$ cat config.mk
export PLATFORM = ihp-sg13g2
export DESIGN_NAME = sseg_scan_decoder_amisha
export DESIGN_NICKNAME = d
export VERILOG_FILES = /design/src/rtl/sseg_scan_decoder_amisha.sv
export SDC_FILE = /design/constraint.sdc
export NUM_CORES = 1
export LEC_CHECK = 0
export ABC_AREA = 1
export BUFFER_PORTS_ARGS = -buffer_cell sg13g2_buf_2
export CAP_MARGIN = 15
export CORE_MARGIN = 20
export CORE_UTILIZATION = 40
export CTS_CLUSTER_DIAMETER = 30
export CTS_CLUSTER_SIZE = 6
export DETAILED_ROUTE_END_ITERATION = 6
export PLACE_DENSITY = 0.63
export SYNTH_ARGS = -nofsm -noshare
export SYNTH_HDL_FRONTEND = slang
export SYNTH_SLANG_ARGS = --single-unit
export TNS_END_PERCENT = 20
$ cat constraint.sdc
create_clock -name clk_amisha -period 1.7 [get_ports clk_amisha]
set_input_delay 0.17 -clock clk_amisha [delete_from_list [all_inputs] [get_ports clk_amisha]]
set_output_delay 0.17 -clock clk_amisha [all_outputs]
set_load 0.01 [all_outputs]
$ cat src/rtl/sseg_scan_decoder_amisha.sv
// rtl/sseg_scan_decoder_amisha.sv - recovers hex digits from a scanned, active-low 7-segment display bus
module sseg_scan_decoder_amisha #(
    parameter int STABLE_CYCLES = 4
) (
    input  logic       clk_amisha,
    input  logic       reset_amisha,
    input  logic [3:0] an_in_amisha,
    input  logic [7:0] sseg_in_amisha,
    output logic [3:0] hex3_amisha,
    output logic [3:0] hex2_amisha,
    output logic [3:0] hex1_amisha,
    output logic [3:0] hex0_amisha,
    output logic [3:0] dp_out_amisha,
    output logic [3:0] err_amisha,
    output logic [3:0] digit_valid_amisha,
    output logic       frame_valid_amisha
);

    typedef enum logic [1:0] {IDLE, SETTLE, HELD} state_t;

    localparam logic [7:0] STABLE_MAX = 8'(STABLE_CYCLES);

    state_t      state, state_nxt;
    logic [7:0]  cnt, cnt_nxt;
    logic [11:0] last_samp, last_nxt;
    logic [3:0]  an_s1, an_s2;
    logic [7:0]  sseg_s1, sseg_s2;
    logic [11:0] samp;
    logic        an_ok, changed, capture;
    logic [1:0]  dig;
    logic [3:0]  dig_bit, mask;
    logic [4:0]  dec;
    logic [3:0]  hex_r [4];

    function automatic logic [4:0] decode(input logic [6:0] seg);
        case (seg)
            7'b0000001: decode = 5'h10;
            7'b1001111: decode = 5'h11;
            7'b0010010: decode = 5'h12;
            7'b0000110: decode = 5'h13;
            7'b1001100: decode = 5'h14;
            7'b0100100: decode = 5'h15;
            7'b0100000: decode = 5'h16;
            7'b0001111: decode = 5'h17;
            7'b0000000: decode = 5'h18;
            7'b0000100: decode = 5'h19;
            7'b0001000: decode = 5'h1A;
            7'b1100000: decode = 5'h1B;
            7'b0110001: decode = 5'h1C;
            7'b1000010: decode = 5'h1D;
            7'b0110000: decode = 5'h1E;
            7'b0111000: decode = 5'h1F;
            default:    decode = 5'h00;
        endcase
    endfunction

    always_ff @(posedge clk_amisha) begin
        if (reset_amisha) begin
            an_s1   <= 4'hF;
            an_s2   <= 4'hF;
            sseg_s1 <= 8'hFF;
            sseg_s2 <= 8'hFF;
        end else begin
            an_s1   <= an_in_amisha;
            an_s2   <= an_s1;
            sseg_s1 <= sseg_in_amisha;
            sseg_s2 <= sseg_s1;
        end
    end

    assign samp    = {an_s2, sseg_s2};
    assign changed = (samp != last_samp);
    assign dec     = decode(sseg_s2[6:0]);
    assign dig_bit = 4'b0001 << dig;

    always_comb begin
        an_ok = 1'b1;
        dig   = 2'd0;
        case (an_s2)
            4'b1110: dig = 2'd0;
            4'b1101: dig = 2'd1;
            4'b1011: dig = 2'd2;
            4'b0111: dig = 2'd3;
            default: an_ok = 1'b0;
        endcase
    end

    // cnt counts identical samples seen so far, including the one that started the run.
    always_comb begin
        state_nxt = state;
        cnt_nxt   = cnt;
        last_nxt  = last_samp;
        capture   = 1'b0;
        if (!an_ok) begin
            state_nxt = IDLE;
            cnt_nxt   = 8'd0;
        end else begin
            case (state)
                IDLE: begin
                    state_nxt = SETTLE;
                    cnt_nxt   = 8'd1;
                    last_nxt  = samp;
                end
                SETTLE: begin
                    if (changed) begin
                        cnt_nxt  = 8'd1;
                        last_nxt = samp;
                    end else if (cnt + 8'd1 >= STABLE_MAX) begin
                        capture   = 1'b1;
                        state_nxt = HELD;
                        cnt_nxt   = STABLE_MAX;
                    end else begin
                        cnt_nxt = cnt + 8'd1;
                    end
                end
                HELD: begin
                    if (changed) begin
                        state_nxt = SETTLE;
                        cnt_nxt   = 8'd1;
                        last_nxt  = samp;
                    end
                end
                default: state_nxt = IDLE;
            endcase
        end
    end

    always_ff @(posedge clk_amisha) begin
        if (reset_amisha) begin
            state     <= IDLE;
            cnt       <= 8'd0;
            last_samp <= 12'hFFF;
        end else begin
            state     <= state_nxt;
            cnt       <= cnt_nxt;
            last_samp <= last_nxt;
        end
    end

    always_ff @(posedge clk_amisha) begin
        if (reset_amisha) begin
            for (int i = 0; i < 4; i++) hex_r[i] <= 4'h0;
            dp_out_amisha      <= 4'hF;
            err_amisha         <= 4'h0;
            digit_valid_amisha <= 4'h0;
            frame_valid_amisha <= 1'b0;
            mask               <= 4'h0;
        end else begin
            frame_valid_amisha <= 1'b0;
            if (capture) begin
                if (dec[4]) hex_r[dig] <= dec[3:0];
                dp_out_amisha[dig]      <= sseg_s2[7];
                err_amisha[dig]         <= ~dec[4];
                digit_valid_amisha[dig] <= 1'b1;
                if ((mask | dig_bit) == 4'hF) begin
                    frame_valid_amisha <= 1'b1;
                    mask               <= 4'h0;
                end else begin
                    mask <= mask | dig_bit;
                end
            end
        end
    end

    assign hex0_amisha = hex_r[0];
    assign hex1_amisha = hex_r[1];
    assign hex2_amisha = hex_r[2];
    assign hex3_amisha = hex_r[3];

endmodule

==> metrics, run 1 <==
outcome=finished, violations left; violated checks=max-fanout violations; r2r setup slk=0.15 ns; Metal3 WL post-DR=4426 um; synthesized instance count=404; Slowest-stage cell, CP=dfrbpq_1; r2r worst-path depth=11; Core ar.=0.01527 mm2; Port Buf Inserts=42; Max stage delay on crit path=0.23 ns; mapped cell area=0.006396 mm2; max frequency=647.2 MHz; WHS Path Cells=3; final WL=10,290 um; DRT Pass-1 Iters=6; routed via count=2,763; GPL Wtd Cong=about 0.53; Synth top area share=0.5668; Crit. End Element=flip-flop; Yosys top cell by area=dfrbpq_1; number of clock sinks=74; largest cells by area after synthesis=dfrbpq_1 57%, nand2_1 6.4%, inv_1 4.9%; Hold Crit Start=reset_amisha; Reg2Reg Launch Point=an_s2[3]; final net count=572; largest net degree at the start of global routing=17; count of cell types in the netlist=27; CTS buffer count=17; IO Pins=43; Die W=166.5 um; Starting Density=0.4188; footprint of the multi-input gates=0.002337 mm2; initial antenna violation count=0; crit-path cells=xnor2_1, nand2_1, nor2_1, nand2_2, nor3_2, nand2_2, nor2_2, nand3_1, nand2_2, nand2_1, nand2_1; Startpoint Class=flip-flop; non-filler cells, final=562; register area=between 0.003 and 0.004 mm2; vias in the first global route=2,894; Final Hold Vio Count=0; Clock Path Buffers=2; fillers=904; share of post-route cells with drive strength above 1=0.1512; Seq/Total Area, Yosys=0.5668; synthesized area per cell=15.83 um2; # rows=32; Worst-Margin Slew=0.2465 ns; placed cell count=526; Slew Viols, Final=0; Max-Cap Viols=0; Routed Metal4 length=approximately 180 um; DP HPWL=just under 8000 um; GRT Total Usage=0.05330; Pwr Density=469.1 mW/mm2; Pwr Total=approximately 3.7 mW; Critical Path AT=1.76 ns; Tcrit/Tclk final=0.9089; Die Y=166.5 um; first-pass GRT wire length=roughly 17,000 um; post-route design area=0.007978 mm2; DRT antenna net count=0; final core occ=0.5225; ant diodes=0; final setup vio count=0; H-tree Lvls=4; area delta synth->final=24.74%; die area=0.02771 mm2; Well Taps=0; Hold EP=last_samp[11]; Hold Slack=0.06160 ns; Period minus WS final=approximately 1.5 ns; drt wl/cell=18.31 um; CTS root buf=buf_4; Remaining Overflow, GRT=0; VDD IR max=about 5.9 mV; worst-path maximum fanout=5; clock slew at reported path FFs=around 0.03 ns; end of the worst register-to-register path=hex_r[3][3]; Critical Path RT=1.92 ns; placed inst area=0.007334 mm2; max-fanout violation count=1; Via density=4.916; CTS tree=done; Metal2 Wirelength=5690 um; Leak Pwr=~490 nW; Worst Skew=a little under 0.01 ns; Skew-Pair Late Insertion Delay=0.34 ns; initial drt markers=about 110; DRC Markers=0; Slew HR=0.9017; yosys warns=1; Synth Register Bits=74; RSZ-0062 raised after global routing=true; critical path type=reg -> reg; Hold/Removal Path Class=in -> reg
-- cells in the final DEF, fill, tap and decap left out, types with 25 or more instances in the layout --
master / netlist / routed
a21oi_1: 29 / 29
buf_2: 1 / 43
dfrbpq_1: 74 / 71
inv_1: 57 / 63
nand2_1: 56 / 55
nand2b_1: 25 / 25
nand3_1: 28 / 28
nor2_1: 40 / 40
o21ai_1: 27 / 27
tiehi: 1 / 74
-- worst max-delay path, delay by kind of cell, from the launching register on --
family / cells / cell delay (ns)
xor+xnor: 1 / 0.11
flops: 1 / 0.23
simple gates: 10 / 1.06
-- through the flow --
stage | setup slack (ns) | TNS, ns
floorplan | 0.4312 | 0
global placement | 0.06319 | 0
detailed placement | 0.04013 | 0
CTS | 0.02408 | 0
global route | -0.03635 | -0.06398
finish | 0.1548 | 0
-- logic make-up after synthesis --
logic type	share of synthesized area
compound gates	0.08567
flops	0.5668
buf+inv	0.06837
xor+xnor	0.03177
other cells	0.001135
simple gates	0.2462
-- how the worst max path moves through the flow --
stage                        to       start  slack, ns
2_1_floorplan       hex_r[3][3]  sseg_s2[5]       0.43
3_3_place_gp   dp_out_amisha[0]  sseg_s2[7]       0.06
3_5_place_dp            mask[0]  sseg_s2[7]       0.04
4_1_cts                 mask[0]  sseg_s2[7]       0.02
5_1_grt             hex_r[3][3]    an_s2[3]      -0.04
6_report            hex_r[3][3]    an_s2[3]       0.15
-- state kept, by name (all words and copies together), names as in the netlist --
signal / count
sseg_s2: 8
state: 2
mask: 4
digit_valid_amisha: 4
err_amisha: 4
dp_out_amisha: 4
hex_r: 16
last_samp: 12
frame_valid_amisha: 1
an_s1: 4
cnt: 3
an_s2: 4
sseg_s1: 8
-- repair_timing --
item / in CTS / in global routing
endpoints found under the setup margin: 0 / 29
setup buffers: 0 / 1
hold buffers: 12 / 0
resized for setup: 0 / 5
endpoints found under the hold margin: 12 / 0
-- layout make-up --
type / count / area share
clock buffer: 17 / 0.04912
clock inverter: 6 / 0.004094
inverter: 62 / 0.04344
multi-input combinational: 258 / 0.2929
sequential: 74 / 0.4551
tie: 74 / 0.06732
timing repair buffer: 71 / 0.08801
-- where the power goes --
group	internal [mW]	switching (mW)	total (mW)
Clock	0.719	0.464	1.18
Sequential	2.33	0.0261	2.35
Combinational	0.0868	0.118	0.205
Total	3.13	0.608	3.74
-- routing by layer --
metal / vias up / track usage / part of all wire
Metal4: 0 / 0 / 0.017
Metal2: 1157 / 0.1374 / 0.55
Metal5: - / 0 / 0
Metal1: 1581 / - / -
Metal3: 25 / 0.08220 / 0.43
-- cell usage after synthesis --
| cell | number |
|---|---|
| nor4_1 | 1 |
| inv_1 | 57 |
| dfrbpq_1 | 74 |
| nand4_1 | 5 |
| buf_4 | 1 |
| xnor2_1 | 9 |
| nand3b_1 | 1 |
| a221oi_1 | 2 |
| nand2_2 | 7 |
| nand2b_1 | 25 |
| buf_8 | 1 |
| nor3_2 | 5 |
| nor2_1 | 40 |
| nor3_1 | 9 |
| tiehi | 1 |
| nor2b_2 | 1 |
| nand2_1 | 56 |
| nor2b_1 | 5 |
| inv_2 | 5 |
| o21ai_1 | 27 |
| nand3_1 | 28 |
| a21oi_1 | 29 |
| nor2_2 | 2 |
| xor2_1 | 5 |
| a22oi_1 | 1 |
| buf_1 | 6 |
| buf_2 | 1 |
Power figures use the tool's default switching activity.
==> run 2, diff against run 1 <==
- CORE_UTILIZATION: 40 -> 48
- PLACE_DENSITY: 0.63 -> 0.73
- clock period: 1.7 -> 1.9 ns (I/O delays scaled with it)
==> run 2 against run 1 <==
  * The flow still finishes with violations (max-fanout violations)
  * Maximum frequency fell by 6.2%
  * Hold slack got worse by 0.025 ns
  * Via count up 0.51%
  * Sequential share of layout area is 0.30 points higher
  * Design area decreased by 0.80%
  * Clock skew hardly changed
  * Non-clock buffer count shrank 5
  * Register-to-register slack better by 0.098 ns
  * Sequential cell count unchanged
  * Utilization rose by 10 points
  * Global-route usage is 0.63 points higher
  * First-iteration DRC count grew 17%
  * Largest cell class unchanged
==> metrics, run 2 (same netlist as run 1, synthesis figures left out) <==
outcome=finished, violations left; violated checks=max-fanout violations; r2r setup slk=between 0.2 and 0.3 ns; Slew HR=0.8431; IO Pins=43; post-route setup TNS=0 ns; DRT Pass-1 Iters=4; Largest regs=hex_r x16, last_samp x12; CP Buf/Inv Count=1; Clock Path Buffers=2; footprint of the multi-input gates=between 0.002 and 0.0025 mm2; CTS tree=done; first-pass GRT wire length=16,550 um; max reg flops=16; Pwr Density=421.7 mW/mm2; RSZ-0062 raised after global routing=false; VDD IR max=6.418 mV; die area=0.02416 mm2; Die W=155.4 um; Max stage delay on crit path=0.34 ns; CTS buffer count=17; crit-path cells=xnor2_1, nand2_1, nor2_1, nand2_2, nor3_2, nand2_2, nor3_1, inv_1, a21oi_1; Tcrit/Tclk final=0.8670; r2r worst-path depth=9; DRT antenna net count=0; final WL=9909 um; Resize count post-CTS=0; Die Y=155.4 um; fillers=~670; Via density=4.986; Remaining Overflow, GRT=0; H-tree Lvls=4; register area=0.003625 mm2; Skew-Pair Late Insertion Delay=around 0.33 ns; Leak Pwr=333.7 nW; drt wl/cell=17.79 um; # rows=29; max frequency=607.0 MHz; Final Hold Vio Count=0; worst-path maximum fanout=6; crit-path leading delay family=simple AND/OR/NAND/NOR gates; Biggest register=hex_r; GRT Total Usage=0.05956; most frequent CP cell=nand2_2; post-route design area=between 0.007 and 0.008 mm2; critical path type=reg -> reg; DP HPWL=7693 um; placed inst area=around 0.0073 mm2; Worst Skew=0.009796 ns; end of the worst register-to-register path=mask[0]; ant diodes=0; Critical Path RT=2.10 ns; Reg2Reg Launch Point=sseg_s2[7]; clock slew at reported path FFs=0.03 ns; Worst-Margin Slew=0.3933 ns; DRC Markers=0; Starting Density=0.5065; initial antenna violation count=0; Levels on crit path=9; Crit. End Element=flip-flop; Well Taps=0; Port Buf Inserts=42; max-fanout violation count=1; Period minus WS final=1.647 ns; final net count=around 570; routed via count=2,777; hold buffers post-CTS=0; Startpoint Class=flip-flop; final setup vio count=0; most frequent cells in the layout=74 x dfrbpq_1, 74 x tiehi, 63 x inv_1; Slowest-stage cell, CP=nor3_1; Pwr Total=approximately 3.3 mW; largest net degree at the start of global routing=17; initial drt markers=131; number of clock sinks=74; Core ar.=0.01263 mm2; Worst Setup SP=sseg_s2[7]; CTS root buf=buf_4; Critical Path AT=~1.9 ns; CP endpoint=mask[0]; Post-CTS Setup Inserts=0; Hold/Removal Path Class=in -> reg; area delta synth->final=23.74%; Slew Viols, Final=0; share of post-route cells with drive strength above 1=0.1418; Max-Cap Viols=0; vias in the first global route=2,889; GPL Wtd Cong=about 0.48
==> run 2: worst min-delay path by stage <==
stage / start / end / slack (ns) / cells past startpoint
after CTS: an_in_amisha[1] / an_s1[1] / 0.002 / 2
after floorplan: an_s1[0] / an_s2[0] / 0.25 / 1
after global placement: an_s1[0] / an_s2[0] / 0.25 / 1
after detailed placement: an_s1[2] / an_s2[2] / 0.25 / 1
final: sseg_in_amisha[7] / sseg_s1[7] / 0.04 / 2
after global routing: sseg_in_amisha[7] / sseg_s1[7] / 0.01 / 2
==> run 2: power by group <==
part	internal (mW)	total, mW	switching (mW)
Combinational	0.0755	0.182	0.106
Sequential	2.08	2.10	0.0232
Clock	0.643	1.05	0.408
==> run 2: per-layer routing <==
| layer | GRT usage | up-vias | routed length, um |
|---|---|---|---|
| Metal4 | 0 | 0 | 120 |
| Metal1 | - | 1573 | - |
| Metal3 | 0.09620 | 32 | 4346 |
| Metal5 | 0 | - | 0 |
| Metal2 | 0.1481 | 1172 | 5442 |
==> run 2: area by class of cell <==
class,instances,area share
sequential,74,0.4580
multi-input combinational,258,0.2939
timing repair buffer,66,0.08276
tie,74,0.06786
clock buffer,17,0.04952
inverter,62,0.04379
clock inverter,6,0.004127
==> run 2: per-stage QoR <==
step                      hold slack (ns)    util  worst slack (ns)  std cells
after floorplan                    0.2526       -            0.6312        477
after global placement             0.2541  0.5789            0.3212        523
after detailed placement           0.2547  0.5789            0.2866        523
after CTS                        0.002262  0.6125            0.2820        546
after global routing              0.01003  0.6267           0.06102        557
final                             0.03682  0.6267            0.2526        557
==> run 3, diff against run 2 <==
--- a/config.mk
+++ b/config.mk
@@ -14,5 +14,5 @@
 export CTS_CLUSTER_SIZE = 6
 export DETAILED_ROUTE_END_ITERATION = 6
-export PLACE_DENSITY = 0.73
+export PLACE_DENSITY = 0.77
 export SYNTH_ARGS = -nofsm -noshare
 export SYNTH_HDL_FRONTEND = slang
==> constraint.sdc (replaced) <==
create_clock -name clk_amisha -period 1.9 [get_ports clk_amisha]
set_input_delay 0.19 -clock clk_amisha [delete_from_list [all_inputs] [get_ports clk_amisha]]
set_output_delay 0.19 -clock clk_amisha [all_outputs]
set_load 0.02 [all_outputs]
==> run 3 against run 2 <==
  * The run still ends with max-fanout violations unresolved
  * Routed wire length rose by 5.0%
  * Sequential power barely moved
  * Largest power group unchanged
  * Register-to-register slack improved by 0.02 ns
  * Sequential cell count did not move
==> metrics, run 3 (same netlist as run 1, synthesis figures left out) <==
outcome=finished, violations left; violated checks=max-fanout violations; area delta synth->final=24.26%; final setup vio count=0; Routed Metal4 length=~160 um; Max-Cap Viols=0; DRC Markers=0; DRT antenna net count=0; DP HPWL=8174 um; Die W=155.4 um; Starting Density=0.5065; die area=0.02416 mm2; CTS buffer count=17; worst-path maximum fanout=6; Tcrit/Tclk final=0.8576; Slew HR=0.8530; first-pass GRT wire length=16,550 um; Hold Crit Start=sseg_s1[5]; CP Buf/Inv Count=1; Worst-Margin Slew=~0.37 ns; RSZ-0062 raised after global routing=false; WHS Path Cells=1; max reg flops=16; Critical Path RT=2.10 ns; Period minus WS final=around 1.6 ns; end of the worst register-to-register path=mask[0]; IO Pins=43; routed via count=~2,900; initial antenna violation count=0; # rows=29; Skew-Pair Late Insertion Delay=0.33 ns; DRT Pass-1 Iters=4; Largest regs=hex_r x16, last_samp x12; initial drt markers=between 150 and 200; Hold/Removal Path Class=reg -> reg; max-fanout violation count=1; r2r worst-path depth=9; number of clock sinks=74; Slowest-stage cell, CP=nor3_1; final net count=569; Pwr Density=420.1 mW/mm2; clock slew at reported path FFs=0.03 ns; r2r setup slk=0.27 ns; post-route design area=0.007947 mm2; H-tree Lvls=4; Final Hold Vio Count=0; Startpoint Class=flip-flop; ant diodes=0; Metal3 WL post-DR=4272 um; Reg2Reg Launch Point=sseg_s2[7]; placed inst area=0.007310 mm2; vias in the first global route=approximately 2,800; Via density=5.100; Slew Viols, Final=0; Metal2 Wirelength=5955 um; post-route setup TNS=0 ns; Clock Path Buffers=2; Die Y=~160 um; share of post-route cells with drive strength above 1=0.1413; crit-path cells=xnor2_1, nand2_1, nor2_1, nand2_2, nor3_2, nand2_2, nor3_1, inv_1, a21oi_1; CTS tree=done; GRT Total Usage=0.05981; Critical Path AT=1.83 ns; Hold EP=sseg_s2[5]; Biggest register=hex_r; Worst Skew=around 0.010 ns; critical path type=reg -> reg; GPL Wtd Cong=0.4997; largest net degree at the start of global routing=17; most frequent cells in the layout=74 x dfrbpq_1, 74 x tiehi, 63 x inv_1; final WL=10,400 um; Core ar.=0.01263 mm2; Crit. End Element=flip-flop; Leak Pwr=approximately 330 nW; Well Taps=0; Port Buf Inserts=42; max frequency=just over 600 MHz; Max stage delay on crit path=0.32 ns; VDD IR max=7.462 mV; crit-path leading delay family=simple AND/OR/NAND/NOR gates; Remaining Overflow, GRT=0; drt wl/cell=18.61 um; uppermost layer routed=Metal5; most frequent CP cell=nand2_2; CTS root buf=buf_4
## run 3: layout make-up
type | count | area [um2]
flip-flops and latches | 74 | 3625
tie cells | 74 | 537.1
inverters | 62 | 346.6
multi-input cells | 258 | 2326
clock buffers | 17 | 391.9
clock inverters | 6 | 32.66
fillers | 671 | 4681
repair buffers | 68 | 687.7
## run 3: worst max-delay path by stage
stage          startpoint  slack [ns]                to  cells after the start
6_report       sseg_s2[7]        0.27           mask[0]                      9
5_1_grt        sseg_s2[2]        0.06       hex_r[2][1]                     11
4_1_cts        sseg_s2[7]        0.27           mask[0]                      9
3_5_place_dp   sseg_s2[7]        0.29           mask[0]                      9
3_3_place_gp   sseg_s2[7]        0.35  dp_out_amisha[0]                      9
2_1_floorplan  sseg_s2[5]        0.63       hex_r[3][3]                     11
## run 3: per-stage QoR
stage	setup WS [ns]	power [mW]	instances	util	hold slack, ns
after CTS	0.2722	3.354	550	0.6177	0.001237
after global routing	0.05774	3.449	559	0.6293	0.2754
after global placement	0.3480	2.283	523	0.5789	0.2538
after floorplan	0.6312	2.251	477	-	0.2526
after detailed placement	0.2930	2.292	523	0.5789	0.2579
final	0.2706	3.338	559	0.6293	0.2625
## run 3: worst register-to-register path: cells and delay by family, from the launching register on
family / cells / stage delay, ns
XOR/XNOR: 1 / 0.13
AND/OR/NAND/NOR: 6 / 0.90
AO/OA/AOI/OAI: 1 / 0.10
flip-flops: 1 / 0.25
buffers and inverters: 1 / 0.12
## run 3: power breakdown
part / internal, mW / total (mW) / switching (mW)
Sequential: 2.08 / 2.11 / 0.0249
Combinational: 0.0778 / 0.187 / 0.109
Clock: 0.643 / 1.04 / 0.401
## run 3: routing by layer
| layer | vias to the layer above | track usage |
|---|---|---|
| Metal1 | 1573 | - |
| Metal2 | 1227 | 0.1571 |
| Metal3 | 49 | 0.09022 |
| Metal4 | 2 | 0 |
| Metal5 | - | 0 |
## run 3: what timing repair did
item	in CTS	in global routing
setup buffers	0	0
gates resized for setup	0	0
endpoints found under the hold margin	4	9
hold buffers	4	9
